### config.mk
export PLATFORM = ihp-sg13g2
export DESIGN_NAME = symbol_feeder_flat
export DESIGN_NICKNAME = d
export VERILOG_FILES = /design/src/rtl/symbol_feeder_if.sv /design/src/rtl/symbol_feeder.sv /design/src/flat_wrapper.sv
export SDC_FILE = /design/constraint.sdc
export NUM_CORES = 1
export LEC_CHECK = 0
export BUFFER_PORTS_ARGS = -buffer_cell sg13g2_buf_2
export CORE_AREA = 24 24 87 90
export CTS_BUF_LIST = sg13g2_buf_2
export CTS_CLUSTER_DIAMETER = 120
export DETAILED_ROUTE_END_ITERATION = 7
export DIE_AREA = 0 0 111 114
export SYNTH_ARGS = -nofsm -noshare
export SYNTH_HDL_FRONTEND = slang
export SYNTH_SLANG_ARGS = --single-unit
### constraint.sdc
create_clock -name clk -period 1.22 [get_ports clk]
set_input_delay 0.061 -clock clk [delete_from_list [all_inputs] [get_ports clk]]
set_output_delay 0.061 -clock clk [all_outputs]
set_load 0.005 [all_outputs]
### src/rtl/symbol_feeder_if.sv
// Handshake and output bundle for symbol_feeder: producer side, stream side and fill level.
interface symbol_feeder_if #(
  parameter int DEPTH = 4
);
  localparam int LW = $clog2(DEPTH) + 1;

  logic [1:0]    in_sym;
  logic          in_valid;
  logic          in_ready;
  logic          hold;
  logic          flush;
  logic [1:0]    num;
  logic          num_valid;
  logic [LW-1:0] level;

  modport master (
    output in_sym, in_valid, hold, flush,
    input  in_ready, num, num_valid, level
  );

  modport slave (
    input  in_sym, in_valid, hold, flush,
    output in_ready, num, num_valid, level
  );
endinterface

### src/rtl/symbol_feeder.sv
// symbol_feeder: circular FIFO of nonzero 2-bit symbols that feeds a sequence
// detector one registered symbol per cycle; zero symbols are filtered out at the input.
module symbol_feeder #(
  parameter int DEPTH = 4
) (
  input logic            clk,
  input logic            reset,
  symbol_feeder_if.slave bus
);
  localparam int AW = $clog2(DEPTH);
  localparam logic [AW:0] FULL = (AW+1)'(DEPTH);

  if (DEPTH < 2 || (DEPTH & (DEPTH - 1)) != 0) begin : g_depth_check
    $error("symbol_feeder: DEPTH must be a power of two and at least 2");
  end

  logic [1:0]    mem [DEPTH];
  logic [AW-1:0] wr_ptr;
  logic [AW-1:0] rd_ptr;
  logic [AW:0]   count;
  logic [1:0]    num_p0;
  logic          vld_p0;
  logic          accept;
  logic          write;
  logic          pop;

  // Ready drops while full, flushing or in reset; a zero symbol is accepted but never stored.
  assign bus.in_ready = (count < FULL) && !bus.flush && !reset;
  assign accept       = bus.in_valid && bus.in_ready;
  assign write        = accept && (bus.in_sym != 2'd0);
  // Pop looks only at the pre-edge count, so a push into an empty FIFO waits one cycle.
  assign pop          = (count != '0) && !bus.hold && !bus.flush;

  // Storage array: data only, no reset needed.
  always_ff @(posedge clk) begin
    if (write) begin
      mem[wr_ptr] <= bus.in_sym;
    end
  end

  // Stage p0: pointer/count bookkeeping and the registered output symbol; flush overrides push and pop.
  always_ff @(posedge clk or posedge reset) begin
    if (reset) begin
      wr_ptr <= '0;
      rd_ptr <= '0;
      count  <= '0;
      num_p0 <= 2'd0;
      vld_p0 <= 1'b0;
    end else if (bus.flush) begin
      wr_ptr <= '0;
      rd_ptr <= '0;
      count  <= '0;
      num_p0 <= 2'd0;
      vld_p0 <= 1'b0;
    end else begin
      if (write) begin
        wr_ptr <= wr_ptr + AW'(1);
      end
      if (pop) begin
        rd_ptr <= rd_ptr + AW'(1);
        num_p0 <= mem[rd_ptr];
        vld_p0 <= 1'b1;
      end else begin
        num_p0 <= 2'd0;
        vld_p0 <= 1'b0;
      end
      case ({write, pop})
        2'b10:   count <= count + (AW+1)'(1);
        2'b01:   count <= count - (AW+1)'(1);
        default: count <= count;
      endcase
    end
  end

  assign bus.num       = num_p0;
  assign bus.num_valid = vld_p0;
  assign bus.level     = count;
endmodule
### src/flat_wrapper.sv
// flat-port wrapper written by rule: the top's interface ports become plain ports
module symbol_feeder_flat 
#(
  parameter int DEPTH = 4
)
  (clk, reset, bus_in_sym, bus_in_valid, bus_hold, bus_flush, bus_in_ready, bus_num, bus_num_valid, bus_level);
  symbol_feeder_if #(.DEPTH(DEPTH)) bus_i ();
  input logic clk;
  input logic reset;
  input wire logic [$bits(bus_i.in_sym)-1:0] bus_in_sym;
  input wire logic [$bits(bus_i.in_valid)-1:0] bus_in_valid;
  input wire logic [$bits(bus_i.hold)-1:0] bus_hold;
  input wire logic [$bits(bus_i.flush)-1:0] bus_flush;
  output wire logic [$bits(bus_i.in_ready)-1:0] bus_in_ready;
  output wire logic [$bits(bus_i.num)-1:0] bus_num;
  output wire logic [$bits(bus_i.num_valid)-1:0] bus_num_valid;
  output wire logic [$bits(bus_i.level)-1:0] bus_level;
  assign bus_i.in_sym = bus_in_sym;
  assign bus_i.in_valid = bus_in_valid;
  assign bus_i.hold = bus_hold;
  assign bus_i.flush = bus_flush;
  assign bus_in_ready = bus_i.in_ready;
  assign bus_num = bus_i.num;
  assign bus_num_valid = bus_i.num_valid;
  assign bus_level = bus_i.level;
  symbol_feeder #(.DEPTH(DEPTH)) u_core (.clk(clk), .reset(reset), .bus(bus_i));
endmodule
==> results of run 1 <==
[per-stage QoR]
step | std cells | setup slack, ps | hold slack, ps | total power, uW | instance area, um^2
2_1_floorplan | 80 | 260 | 114 | 932 | 1590
3_3_place_gp | 95 | 206 | 272 | 960 | 1720
3_5_place_dp | 95 | 186 | 280 | 960 | 1720
4_1_cts | 102 | 164 | 79.0 | 1170 | 1780
5_1_grt | 102 | 116 | 77.0 | 1210 | 1780
6_report | 102 | 171 | 82.4 | 1160 | 1780
[metal layers]
metal | vias up | part of all wire
Metal1 | 318 | -
Metal4 | 0 | 0.0033
Metal5 | - | 0
Metal3 | 2 | 0.36
Metal2 | 212 | 0.63
[power by group]
part	switching, uW	total, uW	internal, uW
Combinational	31.7	79.1	47.4
Sequential	16.7	867	850
Clock	130	216	86.4
Total	178	1160	984
[cell families after synthesis]
logic type / synth area share
flip-flops: 0.574
multiplexers: 0.144
AO/OA/AOI/OAI: 0.0661
other: 0.00472
AND/OR/NAND/NOR: 0.178
XOR/XNOR: 0.0189
buffers and inverters: 0.0142
[registers in the layout, summed over array words and instances (netlist names)]
signal                count
u_core.bus.level          3
u_core.bus.num            2
u_core.bus.num_valid      1
u_core.mem                8
u_core.rd_ptr             2
u_core.wr_ptr             2
[critical path: stages, from the launching register on]
cell,delay [ps]
dfrbpq_1,240
or3_2,240
nor3_2,140
and2_2,160
mux2_1,160
[synthesized netlist by cell type, types with 3 or more instances]
cell type and number:
a21o_1 3, inv_1 4, nand2_1 3, mux2_1 8, a21oi_1 3, nor2_1 6, o21ai_1 4, nor3_2 3
dfrbpq_1 18, nor3_1 4
[final timing paths]
path | start | end | slack, ps | cells after the start
setup / recovery | u_core.bus.level[2] | u_core.mem[3][1] | 170 | 4
hold / removal | bus_hold | u_core.bus.num_valid | 80 | 2
setup reg to reg | u_core.bus.level[2] | u_core.mem[3][1] | 170 | 4
hold reg to reg | u_core.mem[0][1] | u_core.mem[0][1] | 320 | 1
max in group asynchronous | reset | u_core.bus.num[1] | 790 | 3
min in group asynchronous | reset | u_core.bus.level[2] | 180 | 2
[cell type report]
class                      instances  share of cell area
clock buffer                       5              0.0255
clock inverter                     2             0.00613
inverter                           4              0.0123
multi-input combinational         50               0.352
sequential                        18               0.496
tie                                8              0.0327
timing repair buffer              15              0.0746
==> insert_results.sql, run 1 <==
INSERT INTO impl_metrics (metric_group, metric, value, unit) VALUES
('final_layout', 'utilization', '0.467', ''),
('timing', 'relative_max_transition_margin', '0.896', ''),
('routing', 'dr_wl_metal3', '873', 'um'),
('routing', 'drt-pass1-iter-count', '4', ''),
('timing', 'drv_fanout', '0', ''),
('routing', 'drt-wirelength-per-cell', '23.6', 'um'),
('clock_network', 'clock_latency', '190', 'ps'),
('die', 'die_area', '12700', 'um^2'),
('worst_setup_path', 'worst-endpoint-required', '1290', 'ps'),
('routing', 'antenna_left', '0', ''),
('clock_network', 'cts.path.max_buffers', '2', ''),
('global_route', 'grt_overflow', '0', ''),
('die', 'floorplan.die.height', '114', 'um'),
('die', 'n_tap_cell', '0', ''),
('final_layout', 'antenna_cells', '0', ''),
('synthesis', 'ys_ff_latch', '18', ''),
('timing', 'skew', '8.71', 'ps'),
('routing', 'vias', '532', ''),
('synthesis', 'synth_top_cell_area_share', '0.574', ''),
('clock_network', 'tritoncts', 'done', ''),
('global_route', 'use_metal4', '0', ''),
('status', 'outcome', 'complete, no violations', ''),
('global_route', 'grt_use_total', '0.0305', ''),
('final_layout', 'area_growth_syn_to_layout', '15.6', '%'),
('global_route', 'grt_use_metal3', '0.0418', ''),
('worst_setup_path', 'crit_path_end_kind', 'flop', ''),
('timing', 'finalHoldViolations', '0', ''),
('placement', 'gp_congestion', '0.487', ''),
('power_and_ir_drop', 'cellPowerDensity', '654', 'nW/um^2'),
('synthesis', 'avg_inst_size_synth', '21.1', 'um^2'),
('die', 'core_area', '3800', 'um^2'),
('power_and_ir_drop', 'ir_drop_worst_case_vdd', '2.34', 'mV'),
('timing', 'setup_violators_final', '0', ''),
('timing', 'finalMaxSlewViolations', '0', ''),
('global_route', 'top_usage_layer', 'Metal2', ''),
('worst_setup_path', 'crit_path_max_fanout', '7', ''),
('synthesis', 'yosys-top-cells-area', 'dfrbpq_1 57%, mux2_1 9.4%, mux4_1 5.0%, nor3_2 3.2%, nor2_1 2.8%', ''),
('synthesis', 'dominantRegCellSynth', 'dfrbpq_1', ''),
('timing', 'fin_setup_tns', '0', 'ps'),
('job', 'drv_cap', '0', ''),
('synthesis', 'synth.largest_area_cell', 'dfrbpq_1', ''),
('global_route', 'groute.layer.metal2.usage', '0.0864', ''),
('clock_network', 'numClockSinks', '18', ''),
('synthesis', 'syn-instance-count', '73', ''),
('die', 'die_w', '111', 'um'),
('routing', 'overall_routed_net_length', '2410', 'um'),
('placement', 'detailed_placer_s_ending_hpwl', '1870', 'um'),
('routing', 'drt-initial-drc-count', '38', ''),
('die', 'ports_placed_on_the_boundary', '14', ''),
('final_layout', 'mostFrequentLayoutCells', '18 x buf_2, 18 x dfrbpq_1, 8 x mux2_1, 8 x tiehi', ''),
('synthesis', 'yosys.cell_types.count', '21', ''),
('routing', 'amount_of_wire_on_metal4_after_detailed_routing', '8', 'um'),
('final_layout', 'final_net_count', '109', ''),
('final_layout', 'layout-drive-gt1-share', '0.245', ''),
('placement', 'io_buffer_count', '13', ''),
('final_layout', 'area.sequential', '882', 'um^2'),
('worst_setup_path', 'cp-start-kind', 'flop', ''),
('clock_network', 'cts_post_setup_buffers_inserted', '0', ''),
('synthesis', 'synth_area', '1540', 'um^2'),
('routing', 'post-route-drc-count', '0', ''),
('routing', 'post_drt_via_cell_ratio', '5.22', ''),
('global_route', 'global_route_wire_length_before_repair', '3990', 'um'),
('clock_network', 'cts_resized', '0', ''),
('global_route', 'grt_max_degree', '9', ''),
('final_layout', 'combined_area_of_the_multi_input_logic_cells', '626', 'um^2'),
('power_and_ir_drop', 'leakagePower', '0.133', 'uW'),
('timing', 'post-route-period-util', '0.860', ''),
('clock_network', 'clkTransAtPathRegs', '60', 'ps'),
('die', 'floorplan.initialDensity', '0.404', ''),
('die', 'std_cell_rows', '16', ''),
('worst_setup_path', 'cp_data_arrival_time', '1120', 'ps');
No activity file was read; power rests on OpenSTA's default activity.
==> run 2: changes to the inputs <==
==> constraint.sdc (replaced) <==
create_clock -name clk -period 1.22 [get_ports clk]
set_input_delay 0.244 -clock clk [delete_from_list [all_inputs] [get_ports clk]]
set_output_delay 0.244 -clock clk [all_outputs]
set_load 0.005 [all_outputs]
==> run 2 against run 1 <==
Against the previous run: flip-flop and latch count is the same; power up 0.18%; utilization unchanged.
==> insert_results.sql, run 2 (synthesis results as in run 1) <==
INSERT INTO impl_metrics (metric_group, metric, value, unit) VALUES
('die', 'floorplan.initialDensity', '0.404', ''),
('power_and_ir_drop', 'share_clk_of_total_power', '0.186', ''),
('die', 'core_area', '3800', 'um^2'),
('global_route', 'grt_max_degree', '8', ''),
('clock_network', 'clkTransAtPathRegs', '60', 'ps'),
('worst_setup_path', 'cp_data_arrival_time', '1120', 'ps'),
('power_and_ir_drop', 'switching_share', '0.155', ''),
('final_layout', 'area_growth_syn_to_layout', '15.6', '%'),
('worst_setup_path', 'worst-endpoint-required', '1290', 'ps'),
('placement', 'pre_cts_slack', '110', 'ps'),
('timing', 'fin_setup_tns', '0', 'ps'),
('placement', 'dpl_cell_area', '1720', 'um^2'),
('power_and_ir_drop', 'seq_power_share', '0.745', ''),
('final_layout', 'registers.top_by_ff_count', 'u_core.mem', ''),
('timing', 'finalHoldViolations', '0', ''),
('routing', 'vias', '536', ''),
('global_route', 'grt_use_total', '0.0292', ''),
('timing', 'tightest_slew', '285', 'ps'),
('die', 'die_w', '111', 'um'),
('global_route', 'groute.layer.metal2.usage', '0.0837', ''),
('power_and_ir_drop', 'post-layout-total-power', '1160', 'uW'),
('die', 'ports_placed_on_the_boundary', '14', ''),
('global_route', 'top_usage_layer', 'Metal2', ''),
('global_route', 'global_route_wire_length_before_repair', '3770', 'um'),
('clock_network', 'clock_root_buffer_master', 'buf_2', ''),
('power_and_ir_drop', 'pwr-share-comb', '0.069', ''),
('placement', 'gp_congestion', '0.489', ''),
('worst_setup_path', 'cp-start-kind', 'flop', ''),
('routing', 'antenna_left', '0', ''),
('final_layout', 'fill_cells', '233', ''),
('timing', 'setup_violators_final', '0', ''),
('routing', 'wl_metal2', '1470', 'um'),
('timing', 'achievable-frequency', '950', 'MHz'),
('power_and_ir_drop', 'switching_component_of_the_power', '180', 'uW'),
('power_and_ir_drop', 'cellPowerDensity', '655', 'nW/um^2'),
('routing', 'drt-wirelength-per-cell', '22.9', 'um'),
('timing', 'relative_max_transition_margin', '0.886', ''),
('routing', 'drt-pass1-iter-count', '4', ''),
('clock_network', 'tritoncts', 'done', ''),
('placement', 'io_buffer_count', '13', ''),
('final_layout', 'antenna_cells', '0', ''),
('clock_network', 'clock_latency', '190', 'ps'),
('power_and_ir_drop', 'ir_drop_worst_case_vdd', '2.12', 'mV'),
('power_and_ir_drop', 'leakagePower', '0.132', 'uW'),
('global_route', 'use_metal4', '0', ''),
('clock_network', 'post_cts_hold_buffer_count', '0', ''),
('global_route', 'antenna_found_initial', '0', ''),
('final_layout', 'number_of_flip_flops_under_the_largest_register_name', '8', ''),
('global_route', 'first_global_vias', '577', ''),
('final_layout', 'fin_area', '1780', 'um^2'),
('die', 'std_cell_rows', '16', ''),
('timing', 'postLayoutSetupSlackWorst', '167', 'ps'),
('worst_setup_path', 'crit_path_end_kind', 'flop', ''),
('placement', 'detailed_placer_s_ending_hpwl', '1830', 'um'),
('routing', 'overall_routed_net_length', '2340', 'um'),
('worst_setup_path', 'crit_chain', 'or3_2 -> nor3_2 -> and2_2 -> mux2_1', ''),
('status', 'outcome', 'complete, no violations', ''),
('timing', 'post-route-period-util', '0.863', ''),
('power_and_ir_drop', 'pint', '984', 'uW'),
('final_layout', 'area.sequential', '882', 'um^2'),
('clock_network', 'h-tree-depth', '2', ''),
('clock_network', 'cts.path.max_buffers', '2', ''),
('die', 'n_tap_cell', '0', ''),
('timing', 'skew', '11.5', 'ps'),
('final_layout', 'layout-drive-gt1-share', '0.245', ''),
('clock_network', 'tritoncts.num_buffers', '5', ''),
('final_layout', 'combined_area_of_the_multi_input_logic_cells', '626', 'um^2'),
('global_route', 'grt_use_metal3', '0.0392', ''),
('timing', 'drv_fanout', '0', ''),
('worst_setup_path', 'worst_setup_path_class', 'flop to flop', ''),
('routing', 'post-route-drc-count', '0', ''),
('job', 'drv_cap', '0', ''),
('die', 'die_area', '12700', 'um^2'),
('global_route', 'grt_overflow', '0', ''),
('worst_setup_path', 'cp_slowest_stage_delay', '240', 'ps'),
('final_layout', 'mostFrequentLayoutCells', '18 x buf_2, 18 x dfrbpq_1, 8 x mux2_1, 8 x tiehi', ''),
('clock_network', 'cts_post_setup_buffers_inserted', '0', ''),
('timing', 'hold_ws', '250', 'ps'),
('routing', 'amount_of_wire_on_metal4_after_detailed_routing', '3', 'um'),
('hold_path', 'holdCritPathClass', 'primary input to flop', ''),
('timing', 'rsz0062_at_grt', 'no', ''),
('die', 'floorplan.die.height', '114', 'um'),
('routing', 'drt-initial-drc-count', '27', ''),
('worst_setup_path', 'crit_path_top_delay_cell', 'dfrbpq_1', ''),
('routing', 'post_drt_via_cell_ratio', '5.25', ''),
('timing', 'finalMaxSlewViolations', '0', ''),
('final_layout', 'final_net_count', '109', ''),
('routing', 'dr_wl_metal3', '863', 'um'),
('worst_setup_path', 'crit_path_max_fanout', '7', ''),
('timing', 'period_minus_slack', '1050', 'ps'),
('clock_network', 'numClockSinks', '18', ''),
('clock_network', 'cts_resized', '0', '');
run 2: cell counts in the layout (fill, tap and decap cells not counted):
Identical to the previous run, type by type.
run 2: worst paths after layout:
path	from	endpoint	slack [ps]	cells after the start
max	u_core.bus.level[2]	u_core.mem[3][1]	170	4
min	bus_flush	u_core.bus.num_valid	250	2
max reg2reg	u_core.bus.level[2]	u_core.mem[3][1]	170	4
min reg2reg	u_core.mem[2][0]	u_core.mem[2][0]	330	1
max in group asynchronous	reset	u_core.bus.num[1]	630	3
min in group asynchronous	reset	u_core.bus.level[1]	400	2
run 2: worst max-delay path: cells and delay by family (launching register included):
family	cells	cell delay (ps)
mux	1	160
simple gates	3	530
flops	1	240
run 2: power by group through the flow:
stage | clock (uW) | sequential, uW | combinational (uW)
after floorplan | 0 | 874 | 57.5
after global placement | 0 | 881 | 79.7
after detailed placement | 0 | 882 | 80.8
after CTS | 223 | 868 | 81.7
after global routing | 253 | 870 | 88.7
final | 217 | 867 | 80.3
run 2: through the flow:
step,util,std cells
global route,0.467,102
global placement,0.452,95
detailed placement,0.452,95
finish,0.467,102
floorplan,-,80
CTS,0.467,102
run 2: area by class of cell:
cell class / instances / share of cell area
flip-flops and latches: 18 / 0.496
multi-input cells: 50 / 0.352
repair buffers: 15 / 0.0746
tie cells: 8 / 0.0327
clock buffers: 5 / 0.0255
inverters: 4 / 0.0123
clock inverters: 2 / 0.00613
run 2: per-layer routing:
metal / share of wire / up-vias
Metal1: - / 316
Metal2: 0.63 / 216
Metal3: 0.37 / 4
Metal4: 0.0013 / 0
Metal5: 0 / -
==> run 3: changes to the inputs <==
- clock period: 1.22 -> 1.1 ns (I/O delays scaled with it)
==> run 3 against run 2 <==
Against the previous run: combinational power rose by 16%; critical path depth did not move; register-to-register slack got worse by 50 ps; via count rose by 5.6%; die area did not move; setup slack got worse by 70 ps; global-route usage rose by 0.066 points; cell area rose by 2.1%; final cell count rose by 3.9%; critical path type is now flop to output port.
==> insert_results.sql, run 3 (synthesis results as in run 1) <==
INSERT INTO impl_metrics (metric_group, metric, value, unit) VALUES
('status', 'outcome', 'complete, no violations', ''),
('timing', 'rsz0062_at_grt', 'no', ''),
('die', 'core_area', '3800', 'um^2'),
('global_route', 'first_global_vias', '613', ''),
('global_route', 'grt_max_degree', '9', ''),
('timing', 'period_minus_slack', '1000', 'ps'),
('global_route', 'antenna_found_initial', '0', ''),
('placement', 'detailed_placer_s_ending_hpwl', '1900', 'um'),
('clock_network', 'cts.path.max_buffers', '2', ''),
('final_layout', 'fin_area', '1810', 'um^2'),
('final_layout', 'area_growth_syn_to_layout', '18.1', '%'),
('timing', 'finalHoldViolations', '0', ''),
('die', 'std_cell_rows', '16', ''),
('routing', 'overall_routed_net_length', '2420', 'um'),
('clock_network', 'cts_post_setup_buffers_inserted', '0', ''),
('final_layout', 'layout-drive-gt1-share', '0.255', ''),
('final_layout', 'registers.top_by_ff_count', 'u_core.mem', ''),
('die', 'ports_placed_on_the_boundary', '14', ''),
('global_route', 'grt_overflow', '0', ''),
('routing', 'drt-wirelength-per-cell', '22.8', 'um'),
('global_route', 'global_route_wire_length_before_repair', '3950', 'um'),
('placement', 'io_buffer_count', '13', ''),
('timing', 'setup_violators_final', '0', ''),
('routing', 'post-route-drc-count', '0', ''),
('timing', 'relative_max_transition_margin', '0.881', ''),
('power_and_ir_drop', 'cellPowerDensity', '715', 'nW/um^2'),
('die', 'n_tap_cell', '0', ''),
('clock_network', 'clock_latency', '190', 'ps'),
('clock_network', 'numClockSinks', '18', ''),
('final_layout', 'final_net_count', '113', ''),
('clock_network', 'clkTransAtPathRegs', '60', 'ps'),
('clock_network', 'tritoncts.num_buffers', '5', ''),
('clock_network', 'cts_resized', '0', ''),
('clock_network', 'h-tree-depth', '2', ''),
('routing', 'antenna_left', '0', ''),
('power_and_ir_drop', 'leakagePower', '0.131', 'uW'),
('worst_setup_path', 'cp-start-kind', 'flop', ''),
('die', 'die_area', '12700', 'um^2'),
('hold_path', 'holdCritPathClass', 'primary input to flop', ''),
('timing', 'post-route-period-util', '0.911', ''),
('die', 'floorplan.initialDensity', '0.404', ''),
('placement', 'gp_congestion', '0.488', ''),
('clock_network', 'post_cts_hold_buffer_count', '0', ''),
('final_layout', 'mostFrequentLayoutCells', '19 x buf_2, 18 x dfrbpq_1, 8 x mux2_1, 8 x tiehi', ''),
('timing', 'achievable-frequency', '998', 'MHz'),
('worst_setup_path', 'worst_setup_path_class', 'flop to output port', ''),
('final_layout', 'antenna_cells', '0', ''),
('final_layout', 'number_of_flip_flops_under_the_largest_register_name', '8', ''),
('timing', 'finalMaxSlewViolations', '0', ''),
('routing', 'drt-pass1-iter-count', '4', ''),
('timing', 'fin_setup_tns', '0', 'ps'),
('clock_network', 'tritoncts', 'done', ''),
('routing', 'drt-initial-drc-count', '29', ''),
('power_and_ir_drop', 'ir_drop_worst_case_vdd', '2.75', 'mV'),
('die', 'floorplan.die.height', '114', 'um'),
('worst_setup_path', 'crit_path_max_fanout', '5', ''),
('routing', 'vias', '566', ''),
('placement', 'dpl_cell_area', '1750', 'um^2'),
('timing', 'skew', '10.6', 'ps'),
('timing', 'drv_fanout', '0', ''),
('global_route', 'grt_use_total', '0.0298', ''),
('timing', 'tightest_slew', '298', 'ps'),
('routing', 'post_drt_via_cell_ratio', '5.34', ''),
('worst_setup_path', 'cp_data_arrival_time', '780', 'ps'),
('final_layout', 'layout_commonest_cell', 'buf_2', ''),
('die', 'die_w', '111', 'um'),
('worst_setup_path', 'crit_path_end_kind', 'output port', ''),
('clock_network', 'clock_root_buffer_master', 'buf_2', ''),
('job', 'drv_cap', '0', ''),
('worst_setup_path', 'worst-endpoint-required', '880', 'ps');
[run 3: cell types whose count changed in the layout (fill, tap and decap cells not counted), sizes merged]
cell | previous run | this run
buf | 20 | 24
[run 3: routing by layer]
layer	vias to the layer above	wire length, um	global-route usage	share of wire
Metal5	-	0	0	0
Metal4	0	8	0	0.0033
Metal3	4	937	0.0449	0.39
Metal2	237	1470	0.0791	0.61
Metal1	325	-	-	-
[run 3: worst paths after layout]
| check | from | end | slack [ps] | cells past startpoint |
|---|---|---|---|---|
| min | bus_hold | u_core.bus.num_valid | 210 | 2 |
| max reg2reg | u_core.bus.level[2] | u_core.mem[3][1] | 120 | 4 |
| min in group asynchronous | reset | u_core.bus.level[2] | 410 | 2 |
| max | u_core.bus.level[2] | bus_in_ready | 100 | 4 |
| max in group asynchronous | reset | u_core.wr_ptr[1] | 540 | 3 |
| min reg2reg | u_core.mem[1][1] | u_core.mem[1][1] | 320 | 1 |
[run 3: layout make-up]
type                            instances  area (um^2)
Inverter                                4         21.8
Timing Repair Buffer                   19          163
Fill cell                             226         1990
Clock buffer                            5         45.4
Tie cell                                8         58.1
Sequential cell                        18          882
Multi-Input combinational cell         50          633
Clock inverter                          2         10.9
[run 3: per-stage QoR]
step | util | power, uW | setup WS (ps) | std cells | hold WS (ps)
finish | 0.477 | 1300 | 97.6 | 106 | 212
global route | 0.477 | 1350 | 33.2 | 106 | 206
CTS | 0.475 | 1310 | 82.4 | 106 | 232
detailed placement | 0.460 | 1070 | 32.9 | 99 | 312
global placement | 0.460 | 1070 | 36.6 | 99 | 310
floorplan | - | 1030 | 140 | 80 | 273
[run 3: power by group]
group	total (uW)	internal [uW]	switching, uW
logic	93.1	54.5	38.5
clock network	243	95.9	147
registers	962	942	19.7
[run 3: critical path, cell delays in order, from the launching register on]
cell,delay [ps]
dfrbpq_1,190
or3_2,210
buf_1,90
inv_1,30
buf_2,70
